### src/rtl/reg_serializer_pkg.sv
// Shared types and constants for the parallel-to-serial shifter.
package reg_serializer_pkg;

   typedef enum logic {
      SER_IDLE  = 1'b0,
      SER_SHIFT = 1'b1
   } ser_state_e;

   localparam logic SER_LSB_FIRST = 1'b0;
   localparam logic SER_MSB_FIRST = 1'b1;

   localparam int SER_DATA_WIDTH_DEFAULT = 16;

   // Counter holds "bits remaining minus 1", so $clog2 of the width suffices.
   function automatic int ser_cnt_width(input int data_width);
      return (data_width < 2) ? 1 : $clog2(data_width);
   endfunction

   localparam int SER_CNT_W_DEFAULT = ser_cnt_width(SER_DATA_WIDTH_DEFAULT);

endpackage

### src/rtl/reg_serializer_register.sv
// General-purpose register: synchronous clear, parallel load, and
// single-bit shift right (ir enters MSB) / shift left (il enters LSB).
module register #(
   parameter int WIDTH = 16
) (
   input  logic             clk,
   input  logic             rst_n,
   input  logic             cl,
   input  logic             ld,
   input  logic             sr,
   input  logic             sl,
   input  logic             ir,
   input  logic             il,
   input  logic [WIDTH-1:0] d,
   output logic [WIDTH-1:0] q
);

   logic [WIDTH-1:0] q_q;
   logic [WIDTH-1:0] q_d;

   // Priority: clear, then load, then right shift, then left shift.
   always_comb begin
      q_d = q_q;
      if (cl) begin
         q_d = '0;
      end else if (ld) begin
         q_d = d;
      end else if (sr) begin
         q_d = {ir, q_q[WIDTH-1:1]};
      end else if (sl) begin
         q_d = {q_q[WIDTH-2:0], il};
      end
   end

   always_ff @(posedge clk or negedge rst_n) begin
      if (!rst_n) begin
         q_q <= '0;
      end else begin
         q_q <= q_d;
      end
   end

   assign q = q_q;

endmodule

### src/rtl/reg_serializer.sv
// Parallel-to-serial shifter: takes one word over valid/ready and emits it
// one bit per accepted beat, LSB-first or MSB-first.
module reg_serializer
   import reg_serializer_pkg::*;
#(
   parameter int DATA_WIDTH = SER_DATA_WIDTH_DEFAULT
) (
   input  logic                  clk,
   input  logic                  rst_n,
   input  logic                  cl,
   input  logic [DATA_WIDTH-1:0] in,
   input  logic                  in_valid,
   input  logic                  msb_first,
   output logic                  in_ready,
   output logic                  out_bit,
   output logic                  out_valid,
   input  logic                  out_ready,
   output logic                  out_last,
   output ser_state_e            state_dbg,
   output logic [DATA_WIDTH-1:0] shreg_dbg
);

   localparam int CNT_W = ser_cnt_width(DATA_WIDTH);

   // Handshakes: a transfer happens on a rising edge where valid and ready
   // are both high; valid never depends combinationally on ready.
   ser_state_e             state_q, state_d;
   logic [CNT_W-1:0]       cnt_q, cnt_d;
   logic                   dir_q, dir_d;
   logic [DATA_WIDTH-1:0]  shreg_q;
   logic                   accept;
   logic                   beat;

   assign in_ready  = (state_q == SER_IDLE);
   assign out_valid = (state_q == SER_SHIFT);
   assign accept    = in_valid & in_ready;
   assign beat      = out_valid & out_ready;

   assign out_bit   = out_valid & ((dir_q == SER_MSB_FIRST) ? shreg_q[DATA_WIDTH-1]
                                                            : shreg_q[0]);
   assign out_last  = out_valid & (cnt_q == '0);

   // The register gives clear priority over load, so an abort wins.
   register #(
      .WIDTH (DATA_WIDTH)
   ) u_shreg (
      .clk   (clk),
      .rst_n (rst_n),
      .cl    (cl),
      .ld    (accept),
      .sr    (beat & (dir_q == SER_LSB_FIRST)),
      .sl    (beat & (dir_q == SER_MSB_FIRST)),
      .ir    (1'b0),
      .il    (1'b0),
      .d     (in),
      .q     (shreg_q)
   );

   always_comb begin
      state_d = state_q;
      cnt_d   = cnt_q;
      dir_d   = dir_q;
      if (cl) begin
         state_d = SER_IDLE;
         cnt_d   = '0;
         dir_d   = SER_LSB_FIRST;
      end else begin
         case (state_q)
            SER_IDLE: begin
               if (accept) begin
                  state_d = SER_SHIFT;
                  cnt_d   = CNT_W'(DATA_WIDTH - 1);
                  dir_d   = msb_first;
               end
            end
            SER_SHIFT: begin
               // The final beat leaves instead of decrementing, so cnt never wraps.
               if (out_ready) begin
                  if (cnt_q == '0) begin
                     state_d = SER_IDLE;
                  end else begin
                     cnt_d = cnt_q - CNT_W'(1);
                  end
               end
            end
            default: state_d = SER_IDLE;
         endcase
      end
   end

   always_ff @(posedge clk or negedge rst_n) begin
      if (!rst_n) begin
         state_q <= SER_IDLE;
         cnt_q   <= '0;
         dir_q   <= SER_LSB_FIRST;
      end else begin
         state_q <= state_d;
         cnt_q   <= cnt_d;
         dir_q   <= dir_d;
      end
   end

   assign state_dbg = state_q;
   assign shreg_dbg = shreg_q;

endmodule

### config.mk
export PLATFORM = ihp-sg13g2
export DESIGN_NAME = reg_serializer
export DESIGN_NICKNAME = d
export VERILOG_FILES = /design/src/rtl/reg_serializer_pkg.sv /design/src/rtl/reg_serializer_register.sv /design/src/rtl/reg_serializer.sv
export SDC_FILE = /design/constraint.sdc
export NUM_CORES = 1
export LEC_CHECK = 0
export BUFFER_PORTS_ARGS = -buffer_cell sg13g2_buf_2
export CORE_MARGIN = 22
export CORE_UTILIZATION = 53
export DETAILED_ROUTE_END_ITERATION = 6
export GPL_ROUTABILITY_DRIVEN = 0
export PLACE_DENSITY = 0.81
export SLEW_MARGIN = 20
export SYNTH_ARGS = -nofsm -noshare
export SYNTH_HDL_FRONTEND = slang
export SYNTH_HIERARCHICAL = 1
export SYNTH_SLANG_ARGS = --single-unit
### constraint.sdc
create_clock -name clk -period 1.65 [get_ports clk]
set_clock_uncertainty 0.15 [all_clocks]
set_input_delay 0.2475 -clock clk [delete_from_list [all_inputs] [get_ports clk]]
set_output_delay 0.2475 -clock clk [all_outputs]
set_load 0.02 [all_outputs]
### ihp-sg13g2_excerpts/config.mk
# Some lines of ihp-sg13g2/config.mk
# A value set with ?= is a default, which the design's own settings replace.
export DONT_USE_CELLS += \
sg13g2_lgcp_1 \
sg13g2_sighold \
sg13g2_slgcp_1 \
sg13g2_dfrbp_2
export CORE_MARGIN ?= 17.5
export PLACE_DENSITY ?= 0.65
export MIN_ROUTING_LAYER    ?= Metal2
export MAX_ROUTING_LAYER    ?= Metal5
### ihp-sg13g2_excerpts/tech.lef
# Some lines of ihp-sg13g2/lef/sg13g2_tech.lef
LAYER Metal1
  TYPE ROUTING ;
  DIRECTION HORIZONTAL ;
  PITCH 0.42 ;
  WIDTH 0.16 ;
END Metal1
LAYER Metal2
  TYPE ROUTING ;
  DIRECTION VERTICAL ;
  PITCH 0.48 ;
  WIDTH 0.20 ;
END Metal2
LAYER Metal3
  TYPE ROUTING ;
  DIRECTION HORIZONTAL ;
  PITCH 0.42 ;
  WIDTH 0.20 ;
END Metal3
LAYER Metal4
  TYPE ROUTING ;
  DIRECTION VERTICAL ;
  PITCH 0.48 ;
  WIDTH 0.20 ;
END Metal4
LAYER Metal5
  TYPE ROUTING ;
  DIRECTION HORIZONTAL ;
  PITCH 0.42 ;
  WIDTH 0.20 ;
END Metal5
# Some lines of ihp-sg13g2/lef/sg13g2_stdcell.lef
SITE CoreSite
  CLASS CORE ;
  SIZE 0.48 BY 3.78 ;
END CoreSite
### ihp-sg13g2_excerpts/setRC.tcl
# Some lines of ihp-sg13g2/setRC.tcl
# kohm/um and pF/um, for estimates until the routed wires are extracted.
set_layer_rc -layer Metal2 -resistance 2.53519E-03 -capacitance 1.69121E-04
set_layer_rc -layer Metal3 -resistance 1.54329E-03 -capacitance 1.82832E-04
set_layer_rc -layer Metal4 -resistance 6.31424E-04 -capacitance 1.66454E-04
set_layer_rc -layer Metal5 -resistance 6.84051E-04 -capacitance 8.57431E-05
set_wire_rc -signal -resistance 2.07259E-03 -capacitance 1.73072E-04
set_wire_rc -clock -resistance 2.48603E-03 -capacitance 1.44812E-04
### ihp-sg13g2_excerpts/cells.lib
/* Parts of the Liberty data used for synthesis and timing (excerpt, values as in the source).
   Cells: for some kinds of gate, the type with the most instances after synthesis of the first run.
   It also covers part of the worst setup path after synthesis of the first run. Delay tables are
   given for some arcs of that path, cut to the rows and columns near its slews and loads. Where
   several tables fit an arc's edges, the slowest sets its delay; tables that set no delay on this
   path are left out. Everything else is left out. */
/* ihp-sg13g2/lib/sg13g2_stdcell_typ_1p20V_25C.lib */
library (sg13g2_stdcell_typ_1p20V_25C) {
  delay_model : table_lookup;
  capacitive_load_unit (1,pf);
  leakage_power_unit : "1pW";
  time_unit : "1ns";
  voltage_unit : "1V";
  nom_temperature : 25;
  nom_voltage : 1.2;
  operating_conditions (sg13g2_stdcell_typ_1p20V_25C) {
    process : 1;
    temperature : 25;
    voltage : 1.2;
  }
  lu_table_template (TIMING_DELAY_7x7ds1) {
    variable_1 : input_net_transition;
    variable_2 : total_output_net_capacitance;
  }
  cell (sg13g2_buf_2) {
    area : 9.072;
    pin (X) {
      direction : "output";
      function : "A";
      timing () {
        related_pin : "A";
        timing_sense : positive_unate;
        timing_type : combinational;
        cell_rise (TIMING_DELAY_7x7ds1) {
          index_1 ("0.0186, 0.0966");
          index_2 ("0.001, 0.0468, 0.078");
          values ( \
            "0.0560683, 0.126202, 0.169967", \
            "0.0935084, 0.164723, 0.20844" \
          );
        }
      }
    }
    pin (A) {
      direction : "input";
      capacitance : 0.00261926;
      rise_capacitance : 0.002663;
      fall_capacitance : 0.00257552;
    }
  }
  cell (sg13g2_dfrbpq_1) {
    area : 48.9888;
    cell_leakage_power : 510.516;
    pin (Q) {
      direction : "output";
      function : "IQ";
      timing () {
        related_pin : "CLK";
        timing_sense : non_unate;
        timing_type : rising_edge;
        cell_rise (TIMING_DELAY_7x7ds1) {
          index_1 ("0.0186, 0.0966, 0.174");
          index_2 ("0.039, 0.0648, 0.108");
          values ( \
            "0.264872, 0.336742, 0.456284", \
            "0.303134, 0.374646, 0.494267", \
            "0.328671, 0.400172, 0.519756" \
          );
        }
      }
    }
    pin (CLK) {
      direction : "input";
      capacitance : 0.00276968;
      rise_capacitance : 0.00296935;
      fall_capacitance : 0.00253673;
    }
    pin (D) {
      direction : "input";
      capacitance : 0.00141962;
      rise_capacitance : 0.00140953;
      fall_capacitance : 0.00142972;
    }
    pin (RESET_B) {
      direction : "input";
      capacitance : 0.00508666;
      rise_capacitance : 0.00509659;
      fall_capacitance : 0.00507838;
    }
    ff (IQ,IQN) {
      clear : "RESET_B'";
      clocked_on : "CLK";
      next_state : "D";
    }
  }
  cell (sg13g2_mux2_1) {
    area : 18.144;
    cell_leakage_power : 246.339;
    pin (X) {
      direction : "output";
      function : "(!S*A0)+(S*A1)";
      timing () {
        related_pin : "S";
        timing_sense : negative_unate;
        timing_type : combinational;
        when : "(A0 * !A1)";
        cell_fall (TIMING_DELAY_7x7ds1) {
          index_1 ("0.0966, 0.174");
          index_2 ("0.001, 0.0234, 0.039");
          values ( \
            "0.171992, 0.237997, 0.274246", \
            "0.193266, 0.259153, 0.295551" \
          );
        }
      }
    }
    pin (A0) {
      direction : "input";
      capacitance : 0.00278055;
      rise_capacitance : 0.00282301;
      fall_capacitance : 0.00273808;
    }
    pin (A1) {
      direction : "input";
      capacitance : 0.00288461;
      rise_capacitance : 0.0029269;
      fall_capacitance : 0.00284232;
    }
    pin (S) {
      direction : "input";
      capacitance : 0.00505031;
      rise_capacitance : 0.00509659;
      fall_capacitance : 0.00500403;
    }
  }
  cell (sg13g2_nand2b_1) {
    area : 9.072;
    cell_leakage_power : 128.618;
    pin (Y) {
      direction : "output";
      function : "!(!A_N*B)";
    }
    pin (A_N) {
      direction : "input";
      capacitance : 0.00224218;
      rise_capacitance : 0.0022721;
      fall_capacitance : 0.00221226;
    }
    pin (B) {
      direction : "input";
      capacitance : 0.00302537;
      rise_capacitance : 0.00314371;
      fall_capacitance : 0.00290704;
    }
  }
  cell (sg13g2_nor2_1) {
    area : 7.2576;
    cell_leakage_power : 82.9235;
    pin (Y) {
      direction : "output";
      function : "!(A+B)";
      timing () {
        related_pin : "B";
        timing_sense : negative_unate;
        timing_type : combinational;
        cell_rise (TIMING_DELAY_7x7ds1) {
          index_1 ("0.0186, 0.0966, 0.174");
          index_2 ("0.001, 0.0234");
          values ( \
            "0.0354437, 0.167884", \
            "0.0583183, 0.203188", \
            "0.0706742, 0.236449" \
          );
        }
      }
    }
    pin (A) {
      direction : "input";
      capacitance : 0.00304068;
      rise_capacitance : 0.00301218;
      fall_capacitance : 0.00306918;
    }
    pin (B) {
      direction : "input";
      capacitance : 0.00291906;
      rise_capacitance : 0.00299277;
      fall_capacitance : 0.00284534;
    }
  }
  cell (sg13g2_o21ai_1) {
    area : 9.072;
    cell_leakage_power : 126.64;
    pin (Y) {
      direction : "output";
      function : "!((A1+A2)*B1)";
    }
    pin (A1) {
      direction : "input";
      capacitance : 0.00337155;
      rise_capacitance : 0.00346418;
      fall_capacitance : 0.00327892;
    }
    pin (A2) {
      direction : "input";
      capacitance : 0.0033406;
      rise_capacitance : 0.00352754;
      fall_capacitance : 0.00315366;
    }
    pin (B1) {
      direction : "input";
      capacitance : 0.00320963;
      rise_capacitance : 0.00329962;
      fall_capacitance : 0.00311964;
    }
  }
}
Yosys cells after proc, flatten, opt, wreduce, memory -nomap -nowiden
Index checks and enable logic that the tools add are counted.
{ "word_totals": {"output_inout_bits": 21, "in_bits": 22, "regBits": 22, "word_cells": 40} }
{ "op_classes": {"n_bitwise": 8, "n_mux": 18, "n_eq_ne": 4, "addsub": 1, "n_reduce_logical": 5} }
{ "op_table": {"columns": ["op", "n"], "rows": [
  ["16-bit two-way mux", 4],
  ["4-bit two-way mux", 4],
  ["1-bit two-way mux", 8],
  ["4-bit case mux with 2 select lines", 1],
  ["1-bit AND", 6],
  ["3-bit != test (second input constant)", 2],
  ["4-bit zero test", 1],
  ["4-bit nonzero test", 1],
  ["4-bit by 1-bit subtractor with 4-bit output (second input constant)", 1],
  ["3-bit by 2-bit != test with 1-bit output (second input constant)", 1],
  ["3-bit AND reduction", 1],
  ["2-bit != test (second input constant)", 1],
  ["1-bit NOT", 2],
  ["1-bit case mux with 2 select lines", 1],
  ["2-bit AND reduction", 1],
  ["2-bit nonzero test", 1]
]} }

Logic depth before layout (Yosys ltp)
Gate-level depths: netlist of the first run.
{ "logic_depth": {"word_depth": 6, "mapped_depth": 8, "ltp_nobuf": 5} }

Hierarchy
The synthesis of the first run kept the hierarchy.
{ "by_module_without_submodules": {"columns": ["module", "area_per_inst_um2", "n_inst", "cells_each", "seq_area_each_um2"], "rows": [
  ["register", 1821.7, 1, 108, 783.8],
  ["reg_serializer", 613.3, 1, 42, 293.9]
]} }

Worst setup path after synthesis of the first run
OpenSTA, ideal clock, no wires.
{ "synth_path": {"path_kind": "register to register", "start": "register state_q (netlist: out_valid)", "end": "register u_shreg.q_q[1] (netlist: u_shreg/q[1])", "arrival_ns": 1.065, "required_ns": 1.377, "stages_incl_launch_ff": 8, "path_slack_ns": 0.311, "setup_ns": 0.123, "synth_period_minus_slack_ns": 1.339, "n_path_buf": 2, "path_cell_list": "dfrbpq_1 > nand2_1 > nor2_1 > buf_8 > buf_2 > mux2_1 > o21ai_1 > o21ai_1"} }
{ "synth_via": {"elab_chain_len": 5, "word_cells_on_any_way": 9, "classes_between": "mux: 3; bitwise: 5; reduce/logical: 1"} }
{ "synth_lines": {"columns": ["element", "line_no", "text"], "rows": [
  ["start: declaration", "reg_serializer.sv:27", "ser_state_e state_q, state_d;"],
  ["start signal: assignment", "reg_serializer.sv:97", "state_q <= state_d;"],
  ["1-bit AND", "reg_serializer.sv:37", "assign beat = out_valid & out_ready;"],
  ["1-bit AND", "reg_serializer.sv:51", ".sr (beat & (dir_q == SER_LSB_FIRST)),"],
  ["16-bit two-way mux", "reg_serializer_register.sv:28", "end else if (sr) begin"],
  ["16-bit two-way mux", "reg_serializer_register.sv:26", "end else if (ld) begin"],
  ["16-bit two-way mux", "reg_serializer_register.sv:24", "if (cl) begin"],
  ["end signal: assignment", "reg_serializer_register.sv:39", "q_q <= q_d;"],
  ["end: declaration", "reg_serializer_register.sv:18", "logic [WIDTH-1:0] q_q;"]
]} }
Several ways; a longest one is shown, not always the timed one.
A chain may end at the register's enable or synchronous reset.

Final worst setup path of the first run
{ "layout_path": {"start": "register state_q (netlist: out_valid)", "end": "register u_shreg.q_q[7] (netlist: u_shreg/q[7])"} }
The elaborated chain is that of the path after synthesis.

Cells and area after synthesis of the first run, for the excerpt's cell types
{ "synth_cell_usage": {"columns": ["cell", "n", "area_um2"], "rows": [
  ["o21ai_1", 34, 308.4],
  ["dfrbpq_1", 22, 1077.8],
  ["nand2b_1", 19, 172.4],
  ["mux2_1", 16, 290.3],
  ["nor2_1", 10, 72.6],
  ["buf_2", 3, 27.2],
  ["other types (16)", 46, 486.3],
  ["all cells", 150, 2434.9]
]} }

Cell delays on the worst setup path before layout of the first run
OpenSTA, ideal clock, no wires.
{ "synth_path_start": {"path_kind": "register to register", "launch_clk_at_ns": 0.0000} }
{ "synth_path_arcs": {"columns": ["cell", "pins", "edge_in_out", "input_transition_ns", "fanout", "output_load_pF", "arc_delay_ns", "out_arrival_ns"], "rows": [
  ["dfrbpq_1", "CLK to Q", "rise to rise", 0.0000, 8, 0.0433, 0.2676, 0.2676],
  ["nand2_1", "B to Y", "rise to fall", 0.1827, 3, 0.0088, 0.1180, 0.3857],
  ["nor2_1", "B to Y", "fall to rise", 0.0796, 1, 0.0087, 0.1023, 0.4880],
  ["buf_8", "A to X", "rise to rise", 0.0984, 9, 0.0420, 0.1106, 0.5985],
  ["buf_2", "A to X", "rise to rise", 0.0374, 10, 0.0510, 0.1413, 0.7398],
  ["mux2_1", "S to X", "rise to fall", 0.1126, 1, 0.0032, 0.1827, 0.9226],
  ["o21ai_1", "A2 to Y", "fall to rise", 0.0376, 1, 0.0035, 0.0836, 1.0062],
  ["o21ai_1", "A2 to Y", "rise to fall", 0.0785, 1, 0.0014, 0.0592, 1.0654]
]} }
{ "synth_path_end": {"arrival_ns": 1.0654, "required_ns": 1.3766, "path_slack_ns": 0.3112} }

==> results of run 1 <==
power by group:
part           total, mW  switching [mW]  internal, mW
combinational      0.220           0.118         0.102
clock              0.177           0.113        0.0643
sequential         0.805          0.0337         0.772
cells by family after synthesis:
| group | after synthesis |
|---|---|
| simple gates | 59 |
| flops | 22 |
| buf+inv | 12 |
| other cells | 1 |
| compound gates | 40 |
| mux | 16 |
final cells by class:
class	count	area, um2	share of cell area [%]
tie	2	14.5	0.505
multi-input combinational	115	1210	42.2
clock inverter	2	10.9	0.379
clock buffer	5	45.4	1.58
timing repair buffer	58	503	17.5
sequential	22	1080	37.5
inverter	2	10.9	0.379
worst max-delay path: cells and delay by family (launching register included):
| kind | cells | cell delay (ns) |
|---|---|---|
| flip-flops | 1 | 0.28 |
| AND/OR/NAND/NOR | 2 | 0.27 |
| buffers and inverters | 1 | 0.24 |
| multiplexers | 1 | 0.21 |
| AO/OA/AOI/OAI | 2 | 0.18 |
path summary, 6_finish.rpt:
| kind | start | end | slack, ns | cells after the start |
|---|---|---|---|---|
| setup / recovery | out_valid$_DFF_PN0_ | u_shreg/q[7]$_DFFE_PN0P_ | 0.19 | 6 |
| hold / removal | rst_n | u_shreg/q[12]$_DFFE_PN0P_ | 0.08 | 1 |
| setup reg to reg | out_valid$_DFF_PN0_ | u_shreg/q[7]$_DFFE_PN0P_ | 0.19 | 6 |
| hold reg to reg | cnt_q[3]$_DFFE_PN0P_ | cnt_q[3]$_DFFE_PN0P_ | 0.15 | 1 |
| max in group asynchronous | rst_n | dir_q$_DFFE_PN0P_ | 0.97 | 2 |
| min in group clk | cl | cnt_q[1]$_DFFE_PN0P_ | 0.08 | 2 |
flip-flops by register name, summed over array words and instances, names as in the netlist:
| name | flops |
|---|---|
| out_valid | 1 |
| dir_q | 1 |
| cnt_q | 4 |
| u_shreg/q | 16 |
cells in the final DEF, fill, tap and decap left out, drive strengths merged:
cell and instances:
nor2 10, nand3 1, nand2b 19, nor2b 1, inv 4, a221oi 3, nand3b 1, or4 1
and2 2, or2 1, tielo 2, dfrbpq 22, nor3 2, nor4 1, nand2 20, buf 63
mux2 16, o21ai 34, a21oi 3
metal layers:
layer / global-route usage [%] / share of wire [%]
Metal3: 8.72 / 42
Metal4: 0 / 3.0
Metal2: 15.9 / 55
Metal5: 0 / 0
==> impl_results.md, run 1 <==
- Status: complete, no violations
- P_leak: 104 nW
- Fin. Hold Viols: 0
- PostCTS Resize Cnt: 0
- Cell Rows: 17
- Post-Syn Area: 0.00243 mm2
- Most frequent cell after synthesis: o21ai_1
- CTS tree: done
- Final period utilization: 88.5%
- DR vias: 1275
- Die Wd: 112 um
- Cells after synthesis: 150
- Area delta synth->final: 18.0%
- DP Cell Count: 199
- Total negative slack: 0 ns
- Yosys reg bits: 22
- Synth top cells by count: o21ai_1 (34), dfrbpq_1 (22), nand2b_1 (19)
- Data required time of the worst path: 1.58 ns
- TritonCTS Buffers: 5
- Synth area leader: dfrbpq_1
- Peak VDD IR: 0.00368 V
- Compound-gate portion of the synthesized area: 15.6%
- Hold Buf Count CTS: 0
- Mux contribution to synthesized area: 11.9%
- First-pass GRT wire length: 7940 um
- DR vias/cell: 6.19
- Worst-path cell chain: nand2_1 > nor2_1 > buf_1 > mux2_1 > o21ai_1 > o21ai_1
- Synth unique cells: 22
- Clock sink count: 22
- Max Freq: 0.685 GHz
- Initial antenna violation count: 0
- CP max FO: 8
- Yosys warning count: 4
- Worst hold path type: in -> async
- Worst Max-Slew Pin Slew: 0.241 ns
- Pins over their fanout limit: 0
- Simple-gate area share of the yosys netlist: 22.3%
- DRT Metal2 WL: 2880 um
- PD cells: 419 mW/mm2
- Slew HR: 90.4%
- CTS root buf: buf_2
- Fin. max-slew vios: 0
- CP Capture Type: flop
- # Max-Cap Violations: 0
- CTS H-Tree Depth: 2
- Syn avg cell area: 16.2 um2
- Layout Cells excl Fill: 206
- Nets: 228
- Filler instances: 237
- Main synth FF type: dfrbpq_1
- Top Ports: 43
- Largest cells by area after synthesis: dfrbpq_1 (44%), o21ai_1 (13%), mux2_1 (12%)
- Maximum root-to-sink buffer count: 2
- Crit-path most repeated cell: o21ai_1
- Post-route DRC: 0
- Antenna Cells: 0
- Largest net degree at the start of global routing: 9
- WL/cell: 25.5 um
- Largest family of logic cells by synthesized area: simple AND/OR/NAND/NOR gates
- Vias in the first global route: 1228
- Final worst slack: 0.190 ns
- Hold WS: 0.0760 ns
- Die area: 0.0125 mm2
- Share of layout cells above drive strength 1: 30.1%
- RSZ-0062 raised after global routing: false
- Total power: 1.20 mW
- Core area: 0.00435 mm2
- Tap Cells: 0
- Post-DP Area: 0.00282 mm2
- WP data arrival: 1.39 ns
- Routed Antenna Nets: 0
- Final core occ: 66.1%
- Post-synthesis sequential area ratio: 44.3%
- Placement Setup Slack: 0.199 ns
- Dpl hpwl: 4170 um
- CTS clock-pin slew for the worst setup and hold paths: 0.07 ns
- GRT Util Overall: 5.91%
- Final wirelength: 5250 um
- Metal4 wire length: 158 um
- Post-synth top area share: 44.3%
- Initial core utilization: 56.0%
- Metal3 WL post-DR: 2210 um
- Grt ovf: 0
- Final Cell Area: 0.00287 mm2
- Max stage delay on crit path: 0.28 ns
- Setup Fix Bufs, Post-CTS: 0
- Crit path launch type: flop
- Clock insertion delay at the later pin of the skew report: 0.20 ns
- DRT Pass-1 Iters: 4
- DR iter-0 viols: 107
- Setup CP Type: reg -> reg
- Die height: 112 um
- Setup violators final: 0
- Xor and xnor area share after synthesis: 0%
- Port Buffers: 42
- Period minus WS final: 1.46 ns
- Critical path's slowest cell: dfrbpq_1
No activity file was read; power rests on OpenSTA's default activity.
==> run 2, diff against run 1 <==
--- a/config.mk
+++ b/config.mk
@@ -11,6 +11,7 @@
 export DETAILED_ROUTE_END_ITERATION = 6
 export GPL_ROUTABILITY_DRIVEN = 0
 export PLACE_DENSITY = 0.81
+export SKIP_CTS_REPAIR_TIMING = 1
 export SLEW_MARGIN = 20
 export SYNTH_ARGS = -nofsm -noshare
 export SYNTH_HDL_FRONTEND = slang
==> constraint.sdc (replaced) <==
create_clock -name clk -period 1.45 [get_ports clk]
set_clock_uncertainty 0.15 [all_clocks]
set_input_delay 0.2175 -clock clk [delete_from_list [all_inputs] [get_ports clk]]
set_output_delay 0.2175 -clock clk [all_outputs]
set_load 0.02 [all_outputs]
==> run 2 against run 1 <==
Critical path depth is 3 lower. Combinational power is 15% higher. Sequential share of layout area is 0.063 points higher. Worst hold slack worse by 0.043 ns. Cell count is 0.49% lower.
==> impl_results.md, run 2 (synthesized netlist as in run 1, its figures left out) <==
- Worst setup path endpoint: out_last
- Commonest non-fill, non-tap cell in the layout: buf_2
- CP Capture Type: output port
- CP top delay family: simple AND/OR/NAND/NOR gates
- Area delta synth->final: 18.0% (unchanged)
- Cell Rows: 17 (unchanged)
- Fin. Hold Viols: 0 (unchanged)
- RSZ-0062 raised after global routing: false
- Maximum root-to-sink buffer count: 2 (unchanged)
- Status: complete, no violations
- Clock insertion delay at the later pin of the skew report: 0.21 ns (about the same)
- DRT Metal2 WL: 2920 um (+1.1%)
- Worst Max-Slew Pin Slew: 0.238 ns (-0.00286 ns)
- GRT Util Overall: 5.98% (+0.075 points)
- Initial core utilization: 56.0% (unchanged)
- Layout Cells excl Fill: 205 (-0.49%)
- Worst Setup SP: cnt_q[0]$_DFFE_PN0P_
- Die area: 0.0125 mm2 (unchanged)
- Max reg flops: 16 (unchanged)
- Crit path launch type: flop
- Pins over their fanout limit: 0 (unchanged)
- Commonest non-fill, non-tap cells in the layout: buf_2 (51), o21ai_1 (34), dfrbpq_1 (21)
- Die Wd: 112 um (unchanged)
- CTS tree: done
- Top Ports: 43 (unchanged)
- Levels on crit path: 3 (-3)
- DRT Pass-1 Iters: 4 (unchanged)
- Final Cell Area: 0.00287 mm2 (unchanged)
- Metal3 WL post-DR: 2210 um (about the same)
- Final wirelength: 5310 um (+1.1%)
- CTS clock-pin slew for the worst setup and hold paths: 0.08 ns (about the same)
- PD cells: 480 mW/mm2 (+15%)
- Share of layout cells above drive strength 1: 31.7% (+1.6 points)
- CTS H-Tree Depth: 2 (unchanged)
- Filler instances: 226 (-4.6%)
- CP max FO: 6 (-2)
- WP data arrival: 0.96 ns (-0.43 ns)
- Period minus WS final: 1.33 ns
- Nets: 227 (-0.44%)
- Post-route DRC: 0 (unchanged)
- Core area: 0.00435 mm2 (unchanged)
- Peak VDD IR: 0.00464 V (+26%)
- CTS root buf: buf_2
- Worst hold path type: in -> reg
- Clock sink count: 22 (unchanged)
- Port Buffers: 42 (unchanged)
- Worst-path cell chain: or4_1 > nor2_1 > buf_2
- Initial antenna violation count: 0 (unchanged)
- Post-DP Area: 0.00281 mm2 (-0.19%)
- Data required time of the worst path: 1.08 ns (-0.50 ns)
- DP Cell Count: 198 (-0.50%)
- # Max-Cap Violations: 0 (unchanged)
- Setup CP Type: reg -> out
- Routed Antenna Nets: 0 (unchanged)
- Reg2reg start: out_valid$_DFF_PN0_
- P_leak: 107 nW (+3.2%)
- TritonCTS Buffers: 5 (unchanged)
- Final period utilization: 91.5%
- DR iter-0 viols: 72 (-33%)
- WL/cell: 25.9 um (+1.6%)
- Slew HR: 90.5% (+0.11 points)
- Worst flop-to-flop path endpoint: u_shreg/q[12]$_DFFE_PN0P_
- Tap Cells: 0 (unchanged)
- Max Freq: 0.754 GHz
- Die height: 112 um (unchanged)
- Metal4 wire length: 184 um (+16%)
- Dpl hpwl: 4270 um (+2.3%)
- Worst path bufs/invs: 1 (unchanged)
- R2R Setup Slk: 0.13 ns (-0.06 ns)
- Fin. max-slew vios: 0 (unchanged)
- Setup violators final: 0 (unchanged)
- Vias in the first global route: 1272 (+3.6%)
- Max stage delay on crit path: 0.30 ns (+0.02 ns)
- Critical path's slowest cell: or4_1
- Worst Reg2Reg Path Length in Cells: 6 (unchanged)
- Total negative slack: 0 ns (unchanged)
- Grt ovf: 0 (unchanged)
- Largest net degree at the start of global routing: 9 (unchanged)
- DR vias: 1264 (-0.86%)
- Antenna Cells: 0 (unchanged)
- Total power: 1.38 mW (+15%)
- First-pass GRT wire length: 8140 um (+2.5%)
- DR vias/cell: 6.17 (-0.38%)
run 2: area by class of cell:
type	instances	area (um2)	area share, %
clock inverter	2	10.9	0.379
clock buffer	5	45.4	1.58
inverter	2	10.9	0.379
tie	2	14.5	0.505
multi-input combinational	115	1220	42.3
sequential	22	1080	37.6
timing repair buffer	57	497	17.3
run 2: worst min-delay path by stage:
stage                    startpoint              endpoint  slack, ns  cells past startpoint
2_1_floorplan  cnt_q[3]$_DFFE_PN0P_  cnt_q[3]$_DFFE_PN0P_       0.11                      1
3_3_place_gp   cnt_q[3]$_DFFE_PN0P_  cnt_q[3]$_DFFE_PN0P_       0.13                      1
3_5_place_dp   cnt_q[3]$_DFFE_PN0P_  cnt_q[3]$_DFFE_PN0P_       0.14                      1
4_1_cts                   msb_first     dir_q$_DFFE_PN0P_       0.03                      3
5_1_grt                   msb_first     dir_q$_DFFE_PN0P_       0.02                      3
6_report                         cl  cnt_q[0]$_DFFE_PN0P_       0.03                      2
run 2: power by group:
group | total [mW] | internal (mW) | switching (mW)
combinational | 0.253 | 0.117 | 0.136
sequential | 0.917 | 0.878 | 0.0387
clock | 0.208 | 0.0733 | 0.135
run 2: through the flow:
| stage | hold WS, ns | utilization [%] | worst slack, ns |
|---|---|---|---|
| after floorplan | 0.109 | - | 0.111 |
| after global placement | 0.127 | 64.7 | 0.125 |
| after detailed placement | 0.137 | 64.7 | 0.0722 |
| after CTS | 0.0286 | 66.0 | 0.0395 |
| after global routing | 0.0219 | 66.1 | 0.0556 |
| final | 0.0331 | 66.1 | 0.124 |
run 2: routing by layer:
metal   GRT usage [%]  vias to the layer above  share of wire [%]
Metal5              0                        -                  0
Metal4              0                        0                3.5
Metal3           8.89                       40                 42
Metal2           16.0                      586                 55
Metal1              -                      638                  -
==> run 3, diff against run 2 <==
--- a/config.mk
+++ b/config.mk
@@ -6,11 +6,11 @@
 export NUM_CORES = 1
 export LEC_CHECK = 0
 export BUFFER_PORTS_ARGS = -buffer_cell sg13g2_buf_2
-export CORE_MARGIN = 22
 export CORE_UTILIZATION = 53
 export DETAILED_ROUTE_END_ITERATION = 6
 export GPL_ROUTABILITY_DRIVEN = 0
 export PLACE_DENSITY = 0.81
+export RECOVER_POWER = 25
 export SKIP_CTS_REPAIR_TIMING = 1
 export SLEW_MARGIN = 20
 export SYNTH_ARGS = -nofsm -noshare
==> run 3 against run 2 <==
Total power increased by 0.31%. Non-clock buffer count rose by 1. Sequential share of layout area is 0.35 points lower. Worst setup slack lost 0.041 ns. Largest power group unchanged. Worst hold slack got worse by 0.0017 ns. Clock power is 2% higher. Sequential cell count did not move. Clock-buffer cell count unchanged.
==> impl_results.md, run 3 (synthesized netlist as in run 1, its figures left out) <==
- First-pass GRT wire length: 8180 um (+0.44%)
- Setup CP Type: reg -> reg
- Largest net degree at the start of global routing: 9 (unchanged)
- Routed Antenna Nets: 0 (unchanged)
- Data required time of the worst path: 1.40 ns (+0.32 ns)
- Slew HR: 90.3% (-0.21 points)
- Maximum root-to-sink buffer count: 2 (unchanged)
- Post-route DRC: 0 (unchanged)
- Port Buffers: 42 (unchanged)
- Top Ports: 43 (unchanged)
- Grt ovf: 0 (unchanged)
- CTS clock-pin slew for the worst setup and hold paths: 0.08 ns (about the same)
- CTS H-Tree Depth: 2 (unchanged)
- Core area: 0.00432 mm2 (-0.71%)
- DR vias/cell: 5.97 (-3.2%)
- Worst hold path type: in -> reg
- Hold path startpoint: msb_first
- Area delta synth->final: 18.9%
- CP max FO: 8 (+2)
- R2R Setup Slk: 0.08 ns (-0.05 ns)
- Filler instances: 214 (-5.3%)
- CP Capture Type: flop
- Total power: 1.38 mW (+0.31%)
- Vias in the first global route: 1209 (-5.0%)
- PD cells: 477 mW/mm2 (-0.44%)
- DR iter-0 viols: 68 (-5.6%)
- Clock sink count: 22 (unchanged)
- GR Util Metal3: 9.11% (+0.21 points)
- Reg2reg start: out_valid$_DFF_PN0_
- Die height: 103 um (-8.1%)
- GR Util Metal2: 20.8% (+4.8 points)
- Clock insertion delay at the later pin of the skew report: 0.21 ns (about the same)
- Die Wd: 103 um (-8.1%)
- Commonest non-fill, non-tap cells in the layout: buf_2 (50), o21ai_1 (34), dfrbpq_1 (22)
- Max Freq: 0.732 GHz (-3.0%)
- TritonCTS Buffers: 5 (unchanged)
- WL/cell: 25.1 um (-3.2%)
- Worst flop-to-flop path endpoint: u_shreg/q[13]$_DFFE_PN0P_
- Die area: 0.0106 mm2 (-15%)
- Fin. Hold Viols: 0 (unchanged)
- # Max-Cap Violations: 0 (unchanged)
- Status: complete, no violations
- P_leak: 106 nW (-0.62%)
- Worst setup path endpoint: u_shreg/q[13]$_DFFE_PN0P_
- Hold WS: 0.0314 ns (-0.00167 ns)
- Cell count of the worst hold path: 3 (+1)
- Peak VDD IR: 0.00398 V (-14%)
- WP data arrival: 1.31 ns (+0.35 ns)
- Cell Rows: 17 (unchanged)
- Initial core utilization: 56.4% (+0.40 points)
- Dpl hpwl: 4120 um (-3.4%)
- Initial antenna violation count: 0 (unchanged)
- Period minus WS final: 1.37 ns (+0.0409 ns)
- Commonest non-fill, non-tap cell in the layout: buf_2
- GR Layer Usage Metal4: 0.0928% (+0.093 points)
- Final wirelength: 5170 um (-2.7%)
- Worst Setup SP: out_valid$_DFF_PN0_
- Gr busiest metal: Metal2
- Fin. max-slew vios: 0 (unchanged)
- Total negative slack: 0 ns (unchanged)
- Worst Reg2Reg Path Length in Cells: 6 (unchanged)
- Worst Max-Slew Pin Slew: 0.243 ns (+0.00529 ns)
- Crit path launch type: flop
- Pins over their fanout limit: 0 (unchanged)
- DR vias: 1230 (-2.7%)
- Setup violators final: 0 (unchanged)
- Max reg flops: 16 (unchanged)
- CTS root buf: buf_2
- Tap Cells: 0 (unchanged)
- Nets: 228 (+0.44%)
- GRT Util Overall: 7.08% (+1.1 points)
- RSZ-0062 raised after global routing: false
- Antenna Cells: 0 (unchanged)
- DRT Pass-1 Iters: 4 (unchanged)
- Share of layout cells above drive strength 1: 31.6% (-0.15 points)
- Final period utilization: 94.3% (+2.8 points)
- CTS tree: done
-- run 3: cell types whose count changed in the layout (fill, tap and decap cells not counted) --
cell      previous run  this run
dfrbpq_1            21        22
buf_2               51        50
buf_1               11        10
nor2_1               9        10
buf_4                0         3
nor2_2               1         0
dfrbpq_2             1         0
-- run 3: power by group --
group	internal (mW)	switching, mW
Sequential	0.877	0.0362
Clock	0.0734	0.139
Combinational	0.121	0.136
-- run 3: critical path: stages, from the launching register on --
cell,delay [ns]
dfrbpq_1,0.24
nand2_1,0.12
nor2_1,0.16
buf_2,0.21
mux2_1,0.19
o21ai_1,0.10
o21ai_1,0.08
-- run 3: metrics by stage --
stage | utilization [%] | cell area (um2) | instances | setup slack, ns
5_1_grt | 67.1 | 2900 | 206 | 0.00481
3_5_place_dp | 65.6 | 2830 | 199 | 0.0179
2_1_floorplan | - | 2440 | 151 | 0.111
4_1_cts | 66.9 | 2890 | 206 | 0.0305
3_3_place_gp | 65.6 | 2830 | 199 | 0.0828
6_report | 67.1 | 2900 | 206 | 0.0830
-- run 3: area by class of cell --
cell class,count,area (um2),share of cell area (%)
clock inverters,2,10.9,0.376
flip-flops and latches,22,1080,37.2
inverters,2,10.9,0.376
tie cells,2,14.5,0.501
repair buffers,58,524,18.1
clock buffers,5,45.4,1.57
multi-input cells,115,1210,41.9
-- run 3: routing by layer --
layer | wire, um | vias to the layer above | part of all wire (%)
Metal1 | - | 640 | -
Metal2 | 3000 | 547 | 58
Metal3 | 1990 | 43 | 38
Metal4 | 179 | 0 | 3.5
Metal5 | 0 | - | 0
-- run 3: worst min path at each step --
stage | slack, ns | end
detailed placement | 0.13 | cnt_q[3]$_DFFE_PN0P_
global route | 0.02 | cnt_q[0]$_DFFE_PN0P_
finish | 0.03 | dir_q$_DFFE_PN0P_
global placement | 0.13 | cnt_q[3]$_DFFE_PN0P_
floorplan | 0.11 | cnt_q[3]$_DFFE_PN0P_
CTS | 0.03 | dir_q$_DFFE_PN0P_
